`config.mk`:
```
export PLATFORM = asap7
export DESIGN_NAME = line_clearer
export DESIGN_NICKNAME = d
export VERILOG_FILES = /design/src/rtl/tetris_pkg.sv /design/src/rtl/line_clearer.sv
export SDC_FILE = /design/constraint.sdc
export NUM_CORES = 1
export LEC_CHECK = 0
export ABC_AREA = 1
export CAP_MARGIN = 20
export CORE_UTILIZATION = 59
export CORNER = WC
export CTS_BUF_LIST = BUFx8_ASAP7_75t_R
export CTS_CLUSTER_SIZE = 8
export DETAILED_ROUTE_END_ITERATION = 6
export DONT_BUFFER_PORTS = 1
export GPL_TIMING_DRIVEN = 0
export HOLD_SLACK_MARGIN = 12.0
export PLACE_DENSITY = 0.83
export SYNTH_ARGS = -nofsm -noshare
export SYNTH_HDL_FRONTEND = slang
export SYNTH_SLANG_ARGS = --single-unit
```
`constraint.sdc`:
```
# times in ps, capacitances in fF
create_clock -name clk -period 505 [get_ports clk]
set_input_delay 0 -clock clk [delete_from_list [all_inputs] [get_ports clk]]
set_output_delay 0 -clock clk [all_outputs]
set_load 2 [all_outputs]
```
`src/rtl/tetris_pkg.sv`:
```
// Shared Tetris definitions: block codes, grid geometry and line_clearer states.
package tetris_pkg;

    // Cell contents stored in grid memory
    localparam logic [7:0] BLOCK_AIR    = 8'd0;
    localparam logic [7:0] BLOCK_I      = 8'd1;
    localparam logic [7:0] BLOCK_O      = 8'd2;
    localparam logic [7:0] BLOCK_T      = 8'd3;
    localparam logic [7:0] BLOCK_S      = 8'd4;
    localparam logic [7:0] BLOCK_Z      = 8'd5;
    localparam logic [7:0] BLOCK_J      = 8'd6;
    localparam logic [7:0] BLOCK_L      = 8'd7;
    localparam logic [7:0] BLOCK_BORDER = 8'd8;

    // Grid geometry: 20 rows x 12 columns, followed by the piece placement area
    localparam logic [7:0] GRID_START_ADDR       = 8'd0;
    localparam logic [7:0] GRID_END_ADDR         = 8'd239;
    localparam logic [7:0] PLACE_AREA_START_ADDR = 8'd240;
    localparam logic [7:0] PLACE_AREA_END_ADDR   = 8'd251;
    localparam int         GRID_COLS             = 12;
    localparam int         GRID_ROWS             = 20;
    localparam int         FIRST_COL             = 1;
    localparam int         LAST_COL              = 10;

    // line_clearer FSM states
    typedef enum logic [2:0] {
        LC_IDLE,
        LC_CHK_ADDR,
        LC_CHK_DATA,
        LC_CPY_RD,
        LC_CPY_CAP,
        LC_CPY_WR,
        LC_CLR_WR,
        LC_DONE
    } lc_state_t;

endpackage

```
`src/rtl/line_clearer.sv`:
```
// Line-clear engine: scans the grid bottom-up, removes full rows by shifting
// the stack above them down one row, and counts the rows removed.
module line_clearer
    import tetris_pkg::*;
#(
    parameter int GRID_COLS = 12,
    parameter int GRID_ROWS = 20,
    parameter int FIRST_COL = 1,
    parameter int LAST_COL  = 10
) (
    input  logic       clk,
    input  logic       reset,
    input  logic       start,
    input  logic [7:0] tetris_grid_in,
    output logic [7:0] grid_address,
    output logic [7:0] grid_data_out,
    output logic       write_en,
    output logic       busy,
    output logic       done,
    output logic [4:0] lines_cleared
);

    localparam logic [4:0] BOTTOM_ROW = 5'(GRID_ROWS - 1);
    localparam logic [3:0] COL_FIRST  = 4'(FIRST_COL);
    localparam logic [3:0] COL_LAST   = 4'(LAST_COL);

    lc_state_t  state, state_nxt;
    logic [4:0] row, row_nxt;
    logic [4:0] dst, dst_nxt;
    logic [3:0] col, col_nxt;
    logic [7:0] cpy_buf, cpy_buf_nxt;
    logic [4:0] lines_nxt;
    logic       cell_air;

    // Start address of a row; the 12-wide grid uses a shift-add instead of a multiplier
    function automatic logic [7:0] row_base(input logic [4:0] r);
        if (GRID_COLS == 12)
            row_base = ({3'b0, r} << 3) + ({3'b0, r} << 2);
        else
            row_base = 8'({3'b0, r} * GRID_COLS);
    endfunction

    assign cell_air = (tetris_grid_in[3:0] == BLOCK_AIR[3:0]);

    // State and datapath registers
    always_ff @(posedge clk or posedge reset) begin
        if (reset) begin
            state         <= LC_IDLE;
            row           <= '0;
            col           <= '0;
            dst           <= '0;
            cpy_buf       <= '0;
            lines_cleared <= '0;
        end else begin
            state         <= state_nxt;
            row           <= row_nxt;
            col           <= col_nxt;
            dst           <= dst_nxt;
            cpy_buf       <= cpy_buf_nxt;
            lines_cleared <= lines_nxt;
        end
    end

    // Next-state, register updates and memory-side outputs (outputs depend on registers only)
    always_comb begin
        state_nxt     = state;
        row_nxt       = row;
        col_nxt       = col;
        dst_nxt       = dst;
        cpy_buf_nxt   = cpy_buf;
        lines_nxt     = lines_cleared;
        grid_address  = '0;
        grid_data_out = '0;
        write_en      = 1'b0;
        busy          = (state != LC_IDLE) && (state != LC_DONE);
        done          = 1'b0;
        case (state)
            LC_IDLE: begin
                if (start) begin
                    row_nxt   = BOTTOM_ROW;
                    col_nxt   = COL_FIRST;
                    lines_nxt = '0;
                    state_nxt = LC_CHK_ADDR;
                end
            end
            LC_CHK_ADDR: begin
                grid_address = row_base(row) + {4'b0, col};
                state_nxt    = LC_CHK_DATA;
            end
            LC_CHK_DATA: begin
                grid_address = row_base(row) + {4'b0, col};
                if (cell_air) begin
                    if (row == 5'd0) begin
                        state_nxt = LC_DONE;
                    end else begin
                        row_nxt   = row - 5'd1;
                        col_nxt   = COL_FIRST;
                        state_nxt = LC_CHK_ADDR;
                    end
                end else if (col < COL_LAST) begin
                    col_nxt   = col + 4'd1;
                    state_nxt = LC_CHK_ADDR;
                end else begin
                    if (lines_cleared != 5'd31) lines_nxt = lines_cleared + 5'd1;
                    dst_nxt   = row;
                    col_nxt   = COL_FIRST;
                    state_nxt = (row == 5'd0) ? LC_CLR_WR : LC_CPY_RD;
                end
            end
            LC_CPY_RD: begin
                grid_address = row_base(dst - 5'd1) + {4'b0, col};
                state_nxt    = LC_CPY_CAP;
            end
            LC_CPY_CAP: begin
                grid_address = row_base(dst - 5'd1) + {4'b0, col};
                cpy_buf_nxt  = tetris_grid_in;
                state_nxt    = LC_CPY_WR;
            end
            LC_CPY_WR: begin
                write_en      = 1'b1;
                grid_address  = row_base(dst) + {4'b0, col};
                grid_data_out = cpy_buf;
                if (col < COL_LAST) begin
                    col_nxt   = col + 4'd1;
                    state_nxt = LC_CPY_RD;
                end else begin
                    col_nxt   = COL_FIRST;
                    dst_nxt   = dst - 5'd1;
                    state_nxt = (dst == 5'd1) ? LC_CLR_WR : LC_CPY_RD;
                end
            end
            LC_CLR_WR: begin
                write_en      = 1'b1;
                grid_address  = {4'b0, col};
                grid_data_out = BLOCK_AIR;
                if (col < COL_LAST) begin
                    col_nxt = col + 4'd1;
                end else begin
                    // Rescan the same row: the row above has dropped into it
                    col_nxt   = COL_FIRST;
                    state_nxt = LC_CHK_ADDR;
                end
            end
            LC_DONE: begin
                done      = 1'b1;
                state_nxt = LC_IDLE;
            end
            default: state_nxt = LC_IDLE;
        endcase
    end

endmodule

```
[Yosys cells after proc, flatten, opt, wreduce, memory -nomap -nowiden]
Index checks and enable logic that the tools add are counted.
Widths: inputs -> output; s select.
Word-level totals
  input bits: 11
  register bits after elaboration: 30
  output and inout port bits: 24
  logic and storage cells: 83
Cells by class
  muxes and demuxes: 31
  magnitude comparators: 1
  reductions and logical operators: 16
  equality and inequality tests: 19
  add/subtract/negate cells: 10
Operator list (number)
  $mux 5: 10
  $pmux 8 s4: 1
  $pmux 5 s2: 3
  $add 8x4->8: 3
  $add 8x7->8: 3
  $mux 3: 8
  $pmux 3 s8: 1
  $mux 4: 4
  $ne 2x2->1 const B: 8
  $eq 3x3->1 const B: 4
  $pmux 4 s3: 1
  $sub 5x1->5 const B: 2
  $mux 8: 1
  $reduce_and 4->1: 2
  $eq 3x2->1 const B: 2
  $ne 3x3->1 const B: 2
  $reduce_bool 3->1: 2
  $reduce_or 2->1: 3
  $add 5x1->5 const B: 1
  $eq 5x1->1 const B: 1
  $logic_not 5->1: 1
  $ne 5x5->1 const B: 1
  $reduce_and 5->1: 1
  $add 4x1->4 const B: 1
  9 further kinds: 11

[Longest topological paths before layout]
Gate-level depths: netlist (run 1).
  depth in word-level cells: 5
  depth in mapped cells: 11
  depth with buffers taken out: 11

[Least setup slack after synthesis (run 1)]
Ideal clock, no wire load.
  path type: reg-to-output
  from: reg dst[1]
  to: out grid_address[5]
  setup slack: -1.5 ps
  data required time: 505.0 ps
  path buffers: 2
  cell stages (with the launch flop): 10
  arrival: 506.5 ps
  path through: DFFASRHQNx1 -> BUFx6f -> INVx1 -> FAx1 -> OR3x1 -> BUFx2 -> FAx1 -> XOR2x2 -> AO21x1 -> AO21x1
Between the ends
  word-level cells in the longest chain between the ends: 4
  elaborated cells on any way between the ends: 6
  those cells by class: add/sub (5); mux (1)
Ends and longest elaborated chain
  start, declared: line line_clearer.sv:29  | logic [4:0] dst, dst_nxt;
  start signal, assigned: line line_clearer.sv:58  | dst <= dst_nxt;
  $sub 5x1->5: line line_clearer.sv:111, line_clearer.sv:115
  $add 8x7->8: line line_clearer.sv:38  | row_base = ({3'b0, r} << 3) + ({3'b0, r} << 2);
  $add 8x4->8: line line_clearer.sv:111, line_clearer.sv:115
  $pmux 8 s4 *: line line_clearer.sv:77  | case (state)
  end, declared: line line_clearer.sv:15  | output logic [7:0] grid_address,
Every way passes the cells marked *; elsewhere a longest branch is shown, timed or not.

[Worst setup path in the final report (run 1)]
  from: reg col[3]
  to: out grid_address[5]
Between the ends
  word-level cells in the longest chain between the ends: 2
  elaborated cells on any way between the ends: 4
  those cells by class: add/sub (3); mux (1)
Ends and longest elaborated chain
  start, declared: line line_clearer.sv:30  | logic [3:0] col, col_nxt;
  start signal, assigned: line line_clearer.sv:57  | col <= col_nxt;
  $add 8x4->8, on equally long branches
  $pmux 8 s4 *: line line_clearer.sv:77
Marks and branches as above.

==> results.md, run 1 <==
- Critical path capture point type: output pin
- Maximum clock path buffer count: 2
- Filler instances: approximately 370
- Vias in the first global route: roughly 2.9k
- Hold slack: about 18 ps
- Post-route antenna net violation count: 0
- Slew HR: roughly three fifths
- Fraction of layout cells with a size suffix above 1: between 30% and 40%
- Post-synthesis compound-gate area fraction: between 20% and 30%
- Largest stage delay, worst path: 111 ps
- Largest net degree at the start of global routing: 17
- Worst slew pin tran: roughly 130 ps
- CP Class: flip-flop to output pin
- Global-route wire length before repair: between 1000 and 1500 um
- Setup TNS: -146 ps
- Placement Setup Slack: -29.1 ps
- Post-Route WL: around 770 um
- CP Launch Type: flip-flop
- Warnings, synthesis: 1
- Status: finished with violations
- # setup viols final: 4
- Drt drc: 0
- Seq/Total Area, Yosys: between 20% and 30%
- Gate Count Post-Synth: roughly 340
- Final net count: between 400 and 500
- Syn avg cell area: 0.121 um2
- DP Wirelength: 596 um
- Crit-path cells: BUFx3 -> INVx3 -> FAx1 -> OR3x1 -> FAx1 -> XOR2x2 -> AO21x1 -> AO21x1
- Initial DRC count: 58
- GRT Total Usage: under 10%
- Starting Density: 61.5%
- Gr ovfl total: 0
- DR pass1 iterations: 2
- Total number of vias: around 3.1k
- Placeable core area: ~67 um2
- Placed cell count: 433
- Synth top area cells: DFFASRHQNx1 27%, NOR2x1 11%, AO21x1 6.5%
- Highest Clock Rate: about 1800 MHz
- WL/cell: about 1.6 um
- Worst skew pair latency: between 60 and 70 ps
- Final min period: around 550 ps
- Die area: 108 um2
- Clock slew at reported path FFs: 19 ps
- Number of CTS-inserted buffers: 5
- Synth cell types: 39
- Pins over their slew limit: 0
- Port Buf Inserts: 0
- DR WL M4: approximately 76 um
- Pleak: 692 nW
- Most frequent cell after synthesis: NOR2x1
- M3 Use GR: 19.4%
- ANT cells: 0
- PnR worst setup slack: -42.8 ps
- Post-synthesis simple-gate area fraction: ~29%
- Post-route cell area: between 40 and 50 um2
- Buf/Inv on CP: 2
- FP Rows: 30
- XOR/XNOR Fraction of Synth Area: between 7 and 8%
- Worst vdd ir: around 0.8 mV
- Area growth syn-to-layout: 18.5%
- Synth Register Bits: 30
- Largest family of logic cells by synthesized area: simple AND/OR/NAND/NOR gates
- CP max stage cell: DFFASRHQNx1
- Clk root buf: BUFx8
- Top_reg_cell synth: DFFASRHQNx1
- Pwr Density: about 2000 nW/um2
- CTS tree: built
- Finished Layout Cells: 486
- Final worst-path cycle share: 108%
- Most used routing layer: M3
- Routability Congestion: slightly below 0.6
- RSZ-0062 raised after global routing: yes
- Max cap viols: 0
- CTS H-tree depth: 2
- Final hold viol count: 0
- Adder-Cell Fraction of Synth Area: between 2 and 3%
- Via/cell ratio: around 6.3
- Die Height: about 10 um
- WL M2: about 270 um
- Top-area cell type share of the netlist area: roughly 27%
- Clock skew: 2.00 ps
- Core Util, Final: between 70% and 80%
- Async SR Flop Fraction: 100%
- Die W: 10.4 um
- Mapped Area: between 40 and 50 um2
- Synth area leader: DFFASRHQNx1
- Max Fanout on Critical Path: 3
- Req. time, crit path: around 500 ps
- Crit path max-delay family: adder cells
- Failing checks: setup timing
- I/O pins: 35
- Post-synth top cells: 50 x NOR2x1, 43 x INVx1, 31 x AO21x1
- Worst Hold Class: input port to flip-flop
- Arr. time, crit path: ~550 ps
- Design Power: 97.1 uW
- DR WL M3: 401 um
- Placed cell areas: between 40 and 50 um2
- M2 GRT Util: 19.4%
- Total clock sinks: 30
- M4 Usage GRT: under 10%
repair_timing:
| item | CTS | global route |
|---|---|---|
| setup buffers | 13 | 2 |
| setup endpoints to repair | 5 | 5 |
| pin swaps | 9 | 6 |
| resized for setup | 2 | 2 |
| hold buffers | 32 | 0 |
| hold endpoints to repair | 44 | 0 |
| cloned | 0 | 0 |
logic make-up after synthesis:
kind of cell / Yosys count
XOR/XNOR: 18
adder cells (fa/ha/maj): 6
AO/OA/AOI/OAI: 91
buffers and inverters: 71
AND/OR/NAND/NOR: 126
flip-flops: 30
other: 1
worst paths after layout:
| kind | startpoint | cells past startpoint | to | slack, ps |
|---|---|---|---|---|
| min in group asynchronous | reset | 5 | col[0] | 21 |
| setup reg to reg | col[3] | 11 | lines_cleared[1] | 21 |
| hold reg to reg | row[2] | 2 | row[2] | 108 |
| max in group asynchronous | reset | 5 | row[3] | 439 |
| setup / recovery | col[3] | 8 | grid_address[5] | -43 |
| hold / removal | tetris_grid_in[5] | 4 | cpy_buf[5] | 18 |
layout make-up:
type	instances	area, um2	area share, %
Buffer	15	1.49	3.03
Clock buffer	5	0.875	1.78
Clock inverter	2	0.0875	0.178
Inverter	55	2.67	5.44
Multi-Input combinational cell	241	25.8	52.6
Sequential cell	30	11.4	23.2
Tap cell	60	1.75	3.57
Tie cell	30	1.31	2.67
Timing Repair Buffer	48	3.69	7.52
worst register-to-register path: cells and delay by family, from the launching register on:
| kind | cells | stage delay, ps |
|---|---|---|
| buf+inv | 4 | 116 |
| compound gates | 2 | 103 |
| simple gates | 5 | 124 |
| flops | 1 | 111 |
state kept, by name, indices dropped and copies added, names as in the netlist:
signal / count
dst: 5
row: 5
lines_cleared: 5
cpy_buf: 8
col: 4
state: 3
layout by cell type (no fill, tap or decap), types with 2 or more instances in the layout:
cell type / count
TIEHIx1: 30
XOR2x1: 2
XOR2x2: 11
AO21x1: 31
OR3x1: 8
NOR2x2: 4
BUFx8: 5
INVx2: 13
OA21x2: 8
AO21x2: 2
INVx1: 42
FAx1: 4
OAI21x1: 22
AND2x2: 19
BUFx6f: 4
MAJx2: 2
NAND2x2: 6
OR4x1: 3
OAI22x1: 4
NAND2x1: 16
XNOR2x2: 4
BUFx2: 47
DFFASRHQNx1: 30
NAND3x1: 2
AND4x1: 2
AOI21x1: 17
AO221x1: 2
BUFx3: 11
AND3x1: 13
NOR2x1: 50
report_power, final:
group | internal, mW | switching (mW) | total [mW]
sequential | 0.0440 | 0.000688 | 0.0448
combinational | 0.00358 | 0.00394 | 0.00811
clock | 0.0268 | 0.0174 | 0.0442
routing by layer:
layer	up-vias	share of wire, %
M1	1221	-
M2	1690	35
M3	151	52
M4	24	9.9
M5	0	2.7
M6	0	0
M7	-	0
(Power assumes the default switching activity.)
==> run 2, diff against run 1 <==
--- a/config.mk
+++ b/config.mk
@@ -10,12 +10,14 @@
 export CORE_UTILIZATION = 59
 export CORNER = WC
 export CTS_BUF_LIST = BUFx8_ASAP7_75t_R
-export CTS_CLUSTER_SIZE = 8
+export CTS_CLUSTER_DIAMETER = 5
+export CTS_CLUSTER_SIZE = 12
 export DETAILED_ROUTE_END_ITERATION = 6
 export DONT_BUFFER_PORTS = 1
 export GPL_TIMING_DRIVEN = 0
 export HOLD_SLACK_MARGIN = 12.0
 export PLACE_DENSITY = 0.83
+export REMOVE_ABC_BUFFERS = 1
 export SYNTH_ARGS = -nofsm -noshare
 export SYNTH_HDL_FRONTEND = slang
 export SYNTH_SLANG_ARGS = --single-unit
==> run 2 against run 1 <==
Net effect:
- the flow still finishes with violations (setup timing)
- sequential power hardly changed
- global-route usage decreased by 0.26 points
- critical path depth rose by 1
- non-clock buffer count down 11
- register-to-register slack worse by 9 ps
- sequential cell count stayed put
- clock power grew 38%
- core utilization shrank 0.67 points
- count of clock-buffer cells in the layout increased by 3
- total power is 17% higher
- final cell count decreased by 2.1%
- via count shrank 2.3%
- critical path type unchanged
==> results.md, run 2 (synthesized netlist as in run 1, its figures left out) <==
- Via/cell ratio: roughly 6.3
- GRT Total Usage: ~9%
- Total number of vias: between 3k and 4k
- Int Pwr: 89.4 uW
- Sequential power share: between 30% and 40%
- Total clock sinks: 30
- Area growth syn-to-layout: 17.4%
- Net switching power: between 20 and 25 uW
- CP Class: flip-flop to output pin
- DP Wirelength: ~560 um
- Largest net degree at the start of global routing: 21
- Max cap viols: 0
- Maximum clock path buffer count: 2
- DR WL M3: roughly 390 um
- Placeable core area: 67.4 um2
- Clock skew: ~2.8 ps
- Global-route wire length before repair: approximately 1300 um
- CTS tree: built
- Critical path capture point type: output pin
- RSZ-0062 raised after global routing: yes
- I/O pins: 35
- Area of the multi-input gates: roughly 26 um2
- Highest Clock Rate: approximately 1800 MHz
- DR WL M4: about 82 um
- PnR worst setup slack: -60.1 ps
- Number of CTS-inserted buffers: 5
- CP max stage cell: DFFASRHQNx1
- Final min period: around 570 ps
- Register Area: approximately 11 um2
- Routability Congestion: 0.567
- Final net count: 430
- Clock power share: between 50% and 60%
- Largest reg by FF count: cpy_buf
- Clock slew at reported path FFs: 21 ps
- Req. time, crit path: 505 ps
- Arr. time, crit path: ~570 ps
- Pwr Density: around 2300 nW/um2
- Initial DRC count: 69
- Post-route antenna net violation count: 0
- Largest stage delay, worst path: roughly 120 ps
- Worst Hold Class: input port to flip-flop
- WL M2: 266 um
- Port Buf Inserts: 0
- Die Height: ~10 um
- WL/cell: ~1.6 um
- Status: finished with violations
- Leading cell type in the layout, fill and taps excluded: NOR2x1
- Max Fanout on Critical Path: 4
- Die area: 108 um2
- CP Launch Type: flip-flop
- Vias in the first global route: ~2.9k
- Gr ovfl total: 0
- Clk root buf: BUFx8
- DR pass1 iterations: 2
- FP Rows: 30
- Final worst-path cycle share: 112%
- Combinational fraction of design power: 7.2%
- Max reg flops: 8
- Drt drc: 0
- Design Power: ~110 uW
- Pleak: between 600 and 700 nW
- Post-Route WL: about 750 um
- Pins over their slew limit: 0
- Switching Fraction: between 20% and 30%
- Filler instances: approximately 340
- R2R Setup Slk: 13 ps
- Fraction of layout cells with a size suffix above 1: 32.2%
- Placement Setup Slack: -83.1 ps
- # setup viols final: 4
- DR top layer: M5
- Starting Density: between 60% and 70%
- ANT cells: 0
- Worst skew pair latency: around 66 ps
- Crit-path cells: FAx1 -> INVx1 -> OR3x1 -> FAx1 -> NAND2x1 -> AND2x2 -> OA21x2 -> AO21x1 -> AO21x1
- Slew HR: between 40% and 50%
- Die W: between 10 and 15 um
- Most frequent cells in the layout: 49 x NOR2x1, 46 x BUFx2, 41 x INVx1
- Failing checks: setup timing
- CTS H-tree depth: 2
- Final hold viol count: 0
- Worst vdd ir: ~1.0 mV
- Worst slew pin tran: approximately 180 ps
[run 2: power by group through the flow]
stage / clock [mW] / combinational [mW] / sequential, mW
floorplan: 0 / 0.00389 / 0.0456
global placement: 0 / 0.00414 / 0.0457
detailed placement: 0 / 0.00474 / 0.0456
CTS: 0.0614 / 0.00795 / 0.0447
global route: 0.0636 / 0.00857 / 0.0448
finish: 0.0612 / 0.00816 / 0.0447
[run 2: final timing paths]
| kind | from | to | cells after the start |
|---|---|---|---|
| worst min-delay path | tetris_grid_in[5] | cpy_buf[5] | 4 |
| worst max-delay path | col[3] | grid_address[5] | 9 |
| max in group asynchronous | reset | dst[3] | 6 |
| worst max register to register | col[3] | lines_cleared[1] | 11 |
| worst min register to register | col[1] | col[1] | 3 |
| min in group asynchronous | reset | lines_cleared[4] | 5 |
[run 2: cell type report]
type / instances / share of cell area (%)
well taps: 60 / 3.60
multi-input cells: 241 / 53.5
flip-flops and latches: 30 / 23.4
tie cells: 30 / 2.70
inverters: 55 / 5.49
repair buffers: 52 / 8.46
clock buffers: 8 / 2.88
[run 2: what timing repair did]
item | in CTS | in global routing
pin swaps | 8 | 10
setup buffers | 14 | 5
gates resized for setup | 6 | 1
hold buffers | 32 | 0
setup endpoints to repair | 20 | 6
endpoints found under the hold margin | 44 | 0
[run 2: stage by stage]
step | util [%] | setup TNS, ps | area [um2] | hold slack, ps | cells
floorplan | - | -190 | 41.1 | 10.6 | 356
global placement | 63.7 | -595 | 42.9 | 10.7 | 416
detailed placement | 64.1 | -647 | 43.2 | -1.09 | 417
CTS | 71.5 | -201 | 48.2 | 15.2 | 471
global route | 72.2 | -324 | 48.6 | 16.0 | 476
finish | 72.2 | -212 | 48.6 | 17.4 | 476
[run 2: per-layer routing]
metal / GRT usage, % / vias up
M7: 0 / -
M6: 0 / 0
M5: 1.93 / 0
M4: 3.09 / 18
M3: 19.0 / 179
M2: 19.1 / 1617
M1: - / 1201
[run 2: critical path, delay by kind of cell (launching register included)]
family,cells,cell delay (ps)
simple gates,3,132
fa+ha+maj,2,122
flops,1,117
compound gates,3,99
buf+inv,1,27
==> run 3, diff against run 2 <==
==> constraint.sdc (replaced) <==
# times in ps, capacitances in fF
create_clock -name clk -period 505 [get_ports clk]
set_input_delay 25.25 -clock clk [delete_from_list [all_inputs] [get_ports clk]]
set_output_delay 25.25 -clock clk [all_outputs]
set_load 2 [all_outputs]
==> run 3 against run 2 <==
Net effect:
- the flow still finishes with violations (setup timing)
- hold slack got worse by 2.9 ps
- worst setup slack got worse by 19 ps
- first-iteration DRC count rose by 49%
- core utilization fell by 0.82 points
- via count rose by 0.40%
- clock power barely moved
- total power fell by 0.81%
- sequential share of layout area rose by 0.27 points
- fmax fell by 3.3%
- global-route usage fell by 0.11 points
- combinational power fell by 14%
==> results.md, run 3 (synthesized netlist as in run 1, its figures left out) <==
- Drt drc: 0
- Arr. time, crit path: approximately 560 ps
- Setup TNS: -321 ps
- Final hold viol count: 0
- Routability Congestion: between 0.5 and 0.6
- Via/cell ratio: between 6 and 7
- Highest Clock Rate: around 1700 MHz
- Worst Hold Class: input port to flip-flop
- DR pass1 iterations: 3
- Max Fanout on Critical Path: 3
- Status: finished with violations
- Final worst-path cycle share: 116%
- GRT Total Usage: 8.78%
- I/O pins: 35
- PnR worst setup slack: -79.4 ps
- Worst skew pair latency: 66 ps
- Worst vdd ir: 0.916 mV
- Final min period: between 500 and 600 ps
- Filler instances: roughly 340
- Failing checks: setup timing
- Area growth syn-to-layout: 16.1%
- Initial DRC count: between 100 and 150
- Int Pwr: between 80 and 90 uW
- Crit-path cells: FAx1 -> INVx1 -> OR3x1 -> FAx1 -> NAND2x1 -> AND2x2 -> OA21x2 -> AO21x1 -> AO21x1
- FP Rows: 30
- Area of the multi-input gates: 26.0 um2
- Total clock sinks: 30
- Leading cell type in the layout, fill and taps excluded: NOR2x1
- # setup viols final: 5
- Clock slew at reported path FFs: 19 ps
- Pwr Density: ~2400 nW/um2
- Hold slack: between 10 and 15 ps
- Switching Fraction: between 20% and 30%
- RSZ-0062 raised after global routing: yes
- Die Height: 10.4 um
- CP Launch Type: flip-flop
- CTS tree: built
- Worst slew pin tran: ~180 ps
- Combinational fraction of design power: between 6 and 7%
- CP Class: flip-flop to output pin
- Post-Route WL: approximately 750 um
- Most frequent cells in the layout: 49 x NOR2x1, 41 x INVx1, 38 x BUFx2
- Net switching power: approximately 24 uW
- Max cap viols: 0
- Sequential power share: 39.5%
- Final net count: roughly 420
- Gr ovfl total: 0
- Pins over their slew limit: 0
- Critical path capture point type: output pin
- CTS H-tree depth: 2
- Port Buf Inserts: 0
- Placement Setup Slack: -93.2 ps
- Starting Density: 61.5%
- Die W: a little over 10 um
- Max reg flops: 8
- Req. time, crit path: between 400 and 500 ps
- Largest reg by FF count: cpy_buf
- Largest stage delay, worst path: approximately 110 ps
- DP Wirelength: 556 um
- Clk root buf: BUFx8
- Largest net degree at the start of global routing: 21
- Slew HR: a little over two fifths
- Die area: 108 um2
- Total number of vias: 3,027
- WL/cell: approximately 1.6 um
- Number of CTS-inserted buffers: 5
- Maximum clock path buffer count: 2
- Pleak: 662 nW
- Global-route wire length before repair: roughly 1300 um
- Fraction of layout cells with a size suffix above 1: 31.1%
- Clock skew: roughly 2.7 ps
- Post-route antenna net violation count: 0
- ANT cells: 0
- CP max stage cell: DFFASRHQNx1
- Register Area: around 11 um2
- Clock power share: between 50% and 60%
- Vias in the first global route: 2,865
- Placeable core area: 67.4 um2
## run 3: cell type report
| cell class | instances | share of cell area, % |
|---|---|---|
| inverter | 55 | 5.55 |
| sequential | 30 | 23.7 |
| tap | 60 | 3.64 |
| tie | 30 | 2.73 |
| timing repair buffer | 45 | 7.40 |
| multi-input combinational | 241 | 54.1 |
| clock buffer | 8 | 2.91 |
## run 3: through the flow
| step | cells | utilization, % | total power, mW | cell area (um2) |
|---|---|---|---|---|
| floorplan | 356 | - | 0.0495 | 41.1 |
| detailed placement | 417 | 64.1 | 0.0503 | 43.2 |
| CTS | 459 | 70.0 | 0.113 | 47.2 |
| finish | 469 | 71.4 | 0.113 | 48.1 |
| global placement | 416 | 63.7 | 0.0498 | 42.9 |
| global route | 469 | 71.4 | 0.116 | 48.1 |
## run 3: power groups by stage
| stage | registers [mW] | logic (mW) | clock network, mW |
|---|---|---|---|
| finish | 0.0447 | 0.00700 | 0.0614 |
| global route | 0.0448 | 0.00739 | 0.0635 |
| CTS | 0.0447 | 0.00682 | 0.0614 |
| detailed placement | 0.0456 | 0.00474 | 0 |
| global placement | 0.0457 | 0.00414 | 0 |
| floorplan | 0.0456 | 0.00389 | 0 |
## run 3: path summary, 6_finish.rpt
path | cells after the start | to | slack [ps] | startpoint
max | 9 | grid_address[5] | -79 | col[3]
min | 4 | state[0] | 15 | start
max reg2reg | 11 | lines_cleared[1] | 13 | col[3]
min reg2reg | 1 | lines_cleared[4] | 91 | lines_cleared[4]
max in group asynchronous | 4 | row[1] | 446 | reset
min in group asynchronous | 4 | state[0] | 20 | reset
## run 3: per-layer routing
layer | track usage (%) | vias up | wire length (um)
M6 | 0 | 0 | 0
M7 | 0 | - | 0
M4 | 2.83 | 20 | 75
M5 | 1.93 | 0 | 15
M1 | - | 1187 | -
M3 | 18.9 | 172 | 393
M2 | 18.8 | 1648 | 268
## run 3: worst max-delay path: cells and delay by family, from the launching register on
family,cells,cell delay [ps]
AND/OR/NAND/NOR,3,129
adder cells (fa/ha/maj),2,120
flip-flops,1,115
AO/OA/AOI/OAI,3,99
buffers and inverters,1,29
## run 3: what timing repair did
action / CTS / global route
setup endpoints to repair: 20 / 19
pin swaps: 12 / 12
hold buffers: 21 / 0
endpoints found under the hold margin: 42 / 0
setup buffers: 13 / 10
resized for setup: 4 / 4
